File: src/rtl/neopixel.sv
// ---------------------------------------------------------------------------
// neopixel
//   WS2812 / NeoPixel strip driver with an internal frame buffer holding
//   NUM_LEDS 24-bit pixel words.  Pixel writes come in via the color_clock
//   strobe, which may be asynchronous to clk.  The strip is refreshed
//   continuously and autonomously over the single-wire leds output.
//
// Ports
//   clk          in   1   system clock, all logic on posedge (~25 MHz)
//   rst          in   1   asynchronous active-high reset
//   color        in   24  pixel word {G,R,B}, transmitted MSB first
//   address      in   16  pixel index for the write, 0..NUM_LEDS-1
//   color_clock  in   1   write strobe; a rising edge writes color to
//                         buffer[address]
//   leds         out  1   serial NeoPixel data line (registered)
//
// Timing
//   Every bit occupies exactly T_BIT cycles on leds: T0H or T1H cycles high,
//   then low for the rest of the period.  The last bit of a pixel stays in
//   BITS for only T_BIT-1 cycles.  The one-cycle LOAD that fetches the next
//   word supplies the missing cycle, so the bit pitch never changes.
//
//   After the last pixel the line is held low for the latch gap.  Measured
//   from the end of the last bit period to the next frame's first rising
//   edge, this gap is exactly T_RESET cycles.
//
//   leds is registered.  It therefore trails the FSM by one cycle, which
//   shifts every edge equally and leaves all widths and periods intact.
// ---------------------------------------------------------------------------
module neopixel #(
    parameter int NUM_LEDS = 150,
    parameter int T_BIT    = 32,
    parameter int T0H      = 10,
    parameter int T1H      = 20,
    parameter int T_RESET  = 1500
) (
    input  logic        clk,
    input  logic        rst,
    input  logic [23:0] color,
    input  logic [15:0] address,
    input  logic        color_clock,
    output logic        leds
);

    // ------------------------------------------------------------------
    // Widths and constants
    // ------------------------------------------------------------------
    localparam int IW   = (NUM_LEDS > 1) ? $clog2(NUM_LEDS) : 1;
    localparam int CMAX = (T_RESET > T_BIT) ? T_RESET : T_BIT;
    localparam int CW   = $clog2(CMAX + 1);

    localparam logic [CW-1:0] RESET_LAST     = CW'(T_RESET - 1);
    localparam logic [CW-1:0] BIT_LAST       = CW'(T_BIT - 1);
    // The last bit of a pixel ends one cycle early; LOAD or LATCH completes it.
    localparam logic [CW-1:0] BIT_LAST_SHORT = CW'(T_BIT - 2);
    localparam logic [CW-1:0] HIGH_ONE       = CW'(T1H);
    localparam logic [CW-1:0] HIGH_ZERO      = CW'(T0H);
    localparam logic [IW-1:0] IDX_LAST       = IW'(NUM_LEDS - 1);
    localparam logic [16:0]   NUM_LEDS_W     = 17'(NUM_LEDS);
    localparam logic [4:0]    BIT_MSB        = 5'd23;

    typedef enum logic [1:0] {
        ST_LATCH = 2'd0,
        ST_LOAD  = 2'd1,
        ST_BITS  = 2'd2
    } state_t;

    // ------------------------------------------------------------------
    // Strobe synchronizer and rising-edge detect
    // ------------------------------------------------------------------
    logic [2:0] sync_q;
    logic [2:0] sync_d;
    logic       wr_edge;
    logic       addr_ok;
    logic       wr_en;

    // Shift the raw strobe into a 2-FF synchronizer plus one history stage.
    always_comb begin
        sync_d = {sync_q[1:0], color_clock};
    end

    // Synchronizer register, cleared by reset.
    always_ff @(posedge clk or posedge rst) begin
        if (rst) begin
            sync_q <= 3'b000;
        end else begin
            sync_q <= sync_d;
        end
    end

    // A write happens only on a 0->1 transition of the synchronized strobe
    // and only when the address is in range.
    always_comb begin
        wr_edge = sync_q[1] & ~sync_q[2];
        addr_ok = ({1'b0, address} < NUM_LEDS_W);
        wr_en   = wr_edge & addr_ok;
    end

    // ------------------------------------------------------------------
    // Frame buffer (RAM, not touched by reset)
    // ------------------------------------------------------------------
    logic [23:0] mem [NUM_LEDS];
    logic [23:0] load_word;

    // Pixel write port.  Reads below see the pre-write value in the same
    // cycle, which gives read-before-write when LOAD and a write collide.
    always_ff @(posedge clk) begin
        if (wr_en) begin
            mem[address[IW-1:0]] <= color;
        end
    end

    // ------------------------------------------------------------------
    // Output FSM
    // ------------------------------------------------------------------
    state_t      state_q, state_d;
    logic [CW-1:0] cnt_q, cnt_d;
    logic [IW-1:0] idx_q, idx_d;
    logic [4:0]    bit_q, bit_d;
    logic [23:0]   shift_q, shift_d;
    logic          leds_q, leds_d;

    // Read port of the frame buffer, addressed by the pixel being loaded.
    always_comb begin
        load_word = mem[idx_q];
    end

    // Next-state and output logic for the serializer.
    always_comb begin
        state_d = state_q;
        cnt_d   = cnt_q;
        idx_d   = idx_q;
        bit_d   = bit_q;
        shift_d = shift_q;
        leds_d  = 1'b0;

        case (state_q)
            ST_LATCH: begin
                idx_d = '0;
                if (cnt_q == RESET_LAST) begin
                    cnt_d   = '0;
                    state_d = ST_LOAD;
                end else begin
                    cnt_d = cnt_q + 1'b1;
                end
            end

            ST_LOAD: begin
                shift_d = load_word;
                bit_d   = BIT_MSB;
                cnt_d   = '0;
                state_d = ST_BITS;
            end

            ST_BITS: begin
                leds_d = (cnt_q < (shift_q[23] ? HIGH_ONE : HIGH_ZERO));
                if (bit_q != 5'd0) begin
                    if (cnt_q == BIT_LAST) begin
                        cnt_d   = '0;
                        bit_d   = bit_q - 5'd1;
                        shift_d = {shift_q[22:0], 1'b0};
                    end else begin
                        cnt_d = cnt_q + 1'b1;
                    end
                end else begin
                    if (cnt_q == BIT_LAST_SHORT) begin
                        cnt_d = '0;
                        if (idx_q == IDX_LAST) begin
                            state_d = ST_LATCH;
                        end else begin
                            idx_d   = idx_q + 1'b1;
                            state_d = ST_LOAD;
                        end
                    end else begin
                        cnt_d = cnt_q + 1'b1;
                    end
                end
            end

            default: begin
                state_d = ST_LATCH;
                cnt_d   = '0;
                idx_d   = '0;
            end
        endcase
    end

    // FSM state, counters, shift register and the registered line driver.
    always_ff @(posedge clk or posedge rst) begin
        if (rst) begin
            state_q <= ST_LATCH;
            cnt_q   <= '0;
            idx_q   <= '0;
            bit_q   <= 5'd0;
            shift_q <= 24'd0;
            leds_q  <= 1'b0;
        end else begin
            state_q <= state_d;
            cnt_q   <= cnt_d;
            idx_q   <= idx_d;
            bit_q   <= bit_d;
            shift_q <= shift_d;
            leds_q  <= leds_d;
        end
    end

    assign leds = leds_q;

endmodule

File: config.mk
export PLATFORM = asap7
export DESIGN_NAME = neopixel
export DESIGN_NICKNAME = d
export VERILOG_FILES = /design/src/rtl/neopixel.sv
export SDC_FILE = /design/constraint.sdc
export NUM_CORES = 2
export LEC_CHECK = 0
export ABC_CLOCK_PERIOD_IN_PS = 250
export BUFFER_PORTS_ARGS = -buffer_cell BUFx4_ASAP7_75t_R
export CAP_MARGIN = 30
export CORE_ASPECT_RATIO = 0.75
export CORE_MARGIN = 0.75
export CORE_UTILIZATION = 55
export CORNER = BC
export CTS_BUF_LIST = BUFx4_ASAP7_75t_R
export DETAILED_ROUTE_END_ITERATION = 7
export HOLD_SLACK_MARGIN = 10.0
export PLACE_DENSITY = 0.76
export RECOVER_POWER = 50
export SLEW_MARGIN = 5
export SYNTH_ARGS = -nofsm -noshare
export SYNTH_HDL_FRONTEND = slang
export SYNTH_SLANG_ARGS = --single-unit
File: constraint.sdc
# times in ps, capacitances in fF
create_clock -name clk -period 250 [get_ports clk]
set_input_delay 25 -clock clk [delete_from_list [all_inputs] [get_ports clk]]
set_output_delay 25 -clock clk [all_outputs]
set_load 5 [all_outputs]
-- Yosys cells after proc, flatten, opt, wreduce, memory -nomap -nowiden
Memories as Yosys holds them, arrays and structs flattened.
Cells that the tools add are included.
- equal/unequal tests: 12
- bitwise gates (word level): 4
- $add $sub $neg: 3
- magnitude comparators: 2
- reduce and logical (&&, ||, !) cells: 6
- mux-type cells: 24
- operator list (cell ; count):
    $mux W24 ; 2
    $pmux W24 S2 ; 1
    $mux W11 ; 4
    $mux W8 ; 3
    $eq A11 B5 Y1 const B ; 2
    $pmux W11 S2 ; 1
    $lt A16 B8 Y1 const B ; 1
    $pmux W8 S2 ; 1
    $mux W5 ; 3
    $ne A2 B2 Y1 const B ; 6
    $add A11 B1 Y11 const B ; 1
    $eq A11 B11 Y1 const B ; 1
    $lt A11 B5 Y1 ; 1
    $pmux W5 S2 ; 1
    $add A8 B1 Y8 const B ; 1
    $eq A8 B8 Y1 const B ; 1
    $mux W2 ; 3
    $pmux W2 S3 ; 1
    $reduce_and A3 Y1 ; 2
    $reduce_bool A5 Y1 ; 1
    $sub A5 B1 Y5 const B ; 1
    $mux W1 ; 4
    $reduce_and A4 Y1 ; 1
    $and A1 B1 Y1 ; 2
    other kinds (5) ; 6
- memories: 1
- logic and storage cells: 59
- output and inout bits: 1
- bits in writable memories: 3600
- register bits: 54
- memory list (memory ; depth ; bits a word ; rd ports ; clocked after memory_dff ; wr ports ; RTL line ; RTL):
    mem ; 150 ; 24 ; 1 ; 0 ; 1 ; 102 ; logic [23:0] mem [NUM_LEDS];

-- Longest topological paths before layout
- word-level depth: 5
- gate-level depth with buffers: 13

-- Worst setup path after synthesis
No wires, ideal clock.
- path kind: register to register
- from: register idx_q[0]
- to: register shift_q[13]
- library setup time: 15.3 ps
- cell stages (with the launch flop): 13
- buffers on the path: 4
- path slack: -38.9 ps
- data arrival time: 273.6 ps
- period minus slack after synthesis: 288.9 ps
- path through: DFFASRHQNx1 BUFx6f BUFx12f BUFx6f BUFx4f AND2x2 AO21x1 AO222x2 OR5x1 OA211x2 AND4x1 OR4x1 NAND3x1
- word-level cells in the longest chain between the ends: 2
- RTL lines (item ; RTL line ; RTL):
    start: declaration ; 118 ; logic [IW-1:0] idx_q, idx_d;
    start signal: assignment ; 200 ; idx_q <= idx_d;
    $mem_v2 Z150 W24 ; - ;
    $pmux W24 S2 ; 137 ; case (state_q)
    end signal: assignment ; 202 ; shift_q <= shift_d;
    end: declaration ; 120 ; logic [23:0] shift_q, shift_d;
Every way passes these cells.
A chain may end at the register's enable or synchronous reset.

-- Final worst setup path
- from: register idx_q[1]
- to: register shift_q[3]
Same word-level chain as after synthesis.

==> qor.txt <==
critical path launch point type: flop
top_reg_cell synth: DFFHQNx1
Pleak: 2340 nW
setup tns final: -103401 ps
CP endpoint kind: flop
Core Region: 4550 um^2
MaxCap Viol Count: 0
status: complete, but fails checks
Synth Cell Area: 2510 um^2
largest net degree at the start of global routing: 51
clock-pin slew on the worst setup and hold paths: 15 ps
fin cells: 22500
DIE HEIGHT: 60.1 um
Clock Sinks: 3654
CP delay by family, top: compound AO/OA/AOI/OAI gates
Row Count: 216
Mapped Cells: 20300
Setup-failing EPs final: 3577
pwr/cell area: 14300 nW/um^2
Post-Place Worst Slack: -97.3 ps
WP data required: 380 ps
Nets: 21400
diode count: 0
maximum fanout along the worst path: 8
synthesized area per cell: 0.124 um^2
Initial DRC Count: 5088
Seq cells post-synth: 3654
violated checks: setup timing
Hold WC Path Type: primary input to flop
CTS tree: done
die footprint: 4780 um^2
Max IR drop VDD: 5.28 mV
fin. max-slew vios: 0
CTS root buffer: BUFx4
DR WL/cell: 3.31 um
synth warn: 1
crit path cell chain: BUFx3, BUFx12f, BUFx12f, BUFx12f, BUFx6f, BUFx6f, OA211x2, OR3x1, AO33x2, OA21x2, OR5x1, AO22x1
vias in the first global route: 165000
Post-DP HPWL: 50100 um
CP most frequent cell: BUFx12f
vias: 200000
M3 Track Usage GR: 0.327
H-tree depth: 6
worst skew pair latency: 143 ps
R2R Path Start: idx_q[1]
overall global routing resource usage: 0.177
WP buf/inv: 6
Hold Path Stages: 8
hold violation count in the final report: 0
final WL: 74500 um
library cells used by synthesis: 43
Post-Route Skew: 10.3 ps
Worst Setup Slack, final: -116 ps
Worst Path Arrival: 496 ps
share of layout cells above drive strength 1: 0.361
cell total after placement: 21100
RSZ-0062 raised after global routing: true
gr ovfl total: 0
Via density: 8.86
post-route design area: 2780 um^2
relative slew slack: 0.254
IO Port Bufs: 43
Largest stage delay, worst path: 47 ps
Setup CP Type: flop to flop
asr flop ratio synth: 0.0148
grt peak-use layer: M2
global-route wire length before repair: 104000 um
Placed Area: 2630 um^2
Routed Antenna Nets: 0
starting utilization of the core area: 0.552
Tightest Pin Transition: 239 ps
DRC: 0
CP max stage cell: OR5x1
reg-to-reg endpoint: shift_q[3]
R2R cell count: 12
Fmax: 2730 MHz
crit share post-route: 1.47
Die Wd: 79.6 um
Hold Path End: mem[82][5]
minimum clock period after layout: 366 ps
Boundary Pins: 44
R2R Setup Slk: -116 ps
First-pass DRT Iterations: 6
clk buf depth: 4
M2 GRT Util: 0.426
sequential fraction of the synthesis area: 0.426
hold wc startpoint: color[5]
Core Util, Final: 0.612
CTS buffer count: 604
M4 Use GR: 0.0851
gpl congestion: 0.644
Area Growth Syn to Fin: 10.8%
-- layout by cell type (no fill, tap or decap), types with 751 or more instances in the layout --
cell type,instances
AND3x1,1706
AO21x1,2050
BUFx3,1194
BUFx4,947
BUFx6f,863
DFFHQNx1,3600
INVx1,1752
NAND2x1,3640
OA211x2,1723
OA21x2,2250
OR3x1,751
-- layout make-up --
cell class	count	area, um^2
Fill cell	22500	1770
Multi-Input combinational cell	12800	1220
Sequential cell	3654	1070
Timing Repair Buffer	2562	298
Clock buffer	888	90.6
Inverter	1758	77.3
Tap cell	759	22.1
Clock inverter	115	7.23
Tie cell	54	2.36
Timing Repair inverter	1	0.117
-- cell usage after synthesis (28+ instances only) --
cell type,count,area share
NAND2x1,3702,0.13
AO21x1,2060,0.072
OR3x1,760,0.026
DFFASRHQNx1,54,0.0081
OAI21x1,54,0.0025
AND2x2,114,0.0040
AO33x2,30,0.0017
INVx1,1755,0.031
AND3x1,1714,0.060
OR4x1,32,0.0013
NOR2x1,113,0.0039
OA21x2,2250,0.091
BUFx2,1958,0.057
DFFHQNx1,3600,0.42
OA211x2,1723,0.080
AO22x1,28,0.0015
BUFx3,119,0.0041
AND4x1,40,0.0016
-- state kept, by name (all words and copies together) (netlist names) --
| signal | cells |
|---|---|
| sync_q | 3 |
| bit_q | 5 |
| mem | 3600 |
| leds | 1 |
| cnt_q | 11 |
| state_q | 2 |
| idx_q | 8 |
| shift_q | 24 |
-- per-stage QoR --
stage / total power, mW / hold WS (ps)
floorplan: 23.2 / 15.0
global placement: 23.5 / 31.3
detailed placement: 23.5 / 31.4
CTS: 39.6 / 10.0
global route: 40.4 / 18.4
finish: 39.8 / 25.4
-- worst max path at each step --
stage                     startpoint          end  slack [ps]  depth (start not counted)
after floorplan             idx_q[0]  shift_q[13]         -32                         12
after global placement      idx_q[1]   shift_q[6]         -96                         13
after detailed placement    idx_q[0]   shift_q[6]         -97                         13
after CTS                   idx_q[0]  shift_q[14]         -96                         12
after global routing        idx_q[1]  shift_q[14]        -108                         13
final                       idx_q[1]   shift_q[3]        -116                         12
-- metal layers --
metal | share of wire | routed length [um]
M2 | 0.32 | 23800
M3 | 0.44 | 32800
M4 | 0.21 | 15700
M5 | 0.028 | 2070
M6 | 0.0015 | 110
M7 | 0.00086 | 64
-- kinds of logic (layout without fill, tap and decap cells) --
| kind of cell | after synthesis | count (layout) | synth area share |
|---|---|---|---|
| flops | 3654 | 3654 | 0.426 |
| buf+inv | 3858 | 5324 | 0.0927 |
| other cells | 1 | 54 | 0.0000174 |
| simple gates | 6531 | 6531 | 0.228 |
| compound gates | 6217 | 6217 | 0.253 |
| xor+xnor | 6 | 6 | 0.000383 |
-- worst reg2reg max path, stage delays in order (launching register included) --
cell         delay (ps)
DFFASRHQNx1          44
BUFx3                18
BUFx12f              15
BUFx12f              23
BUFx12f              29
BUFx6f               14
BUFx6f               27
OA211x2              27
OR3x1                24
AO33x2               34
OA21x2               23
OR5x1                48
AO22x1               28
-- timing repair --
item / 4_1_cts / 5_1_grt
hold endpoints to repair: 3655 / 0
pin swaps: 30 / 81
gates resized for setup: 175 / 252
setup buffers: 26 / 90
hold buffers: 258 / 0
endpoints found under the setup margin: 2902 / 3571
cloned: 8 / 45
-- power by group --
group,leakage [nW],switching (mW),internal [mW]
registers,520,0.00302,21.8
logic,1740,0.745,0.290
clock network,71.9,8.45,8.51
total,2340,9.20,30.6
Power figures use the tool's default switching activity.
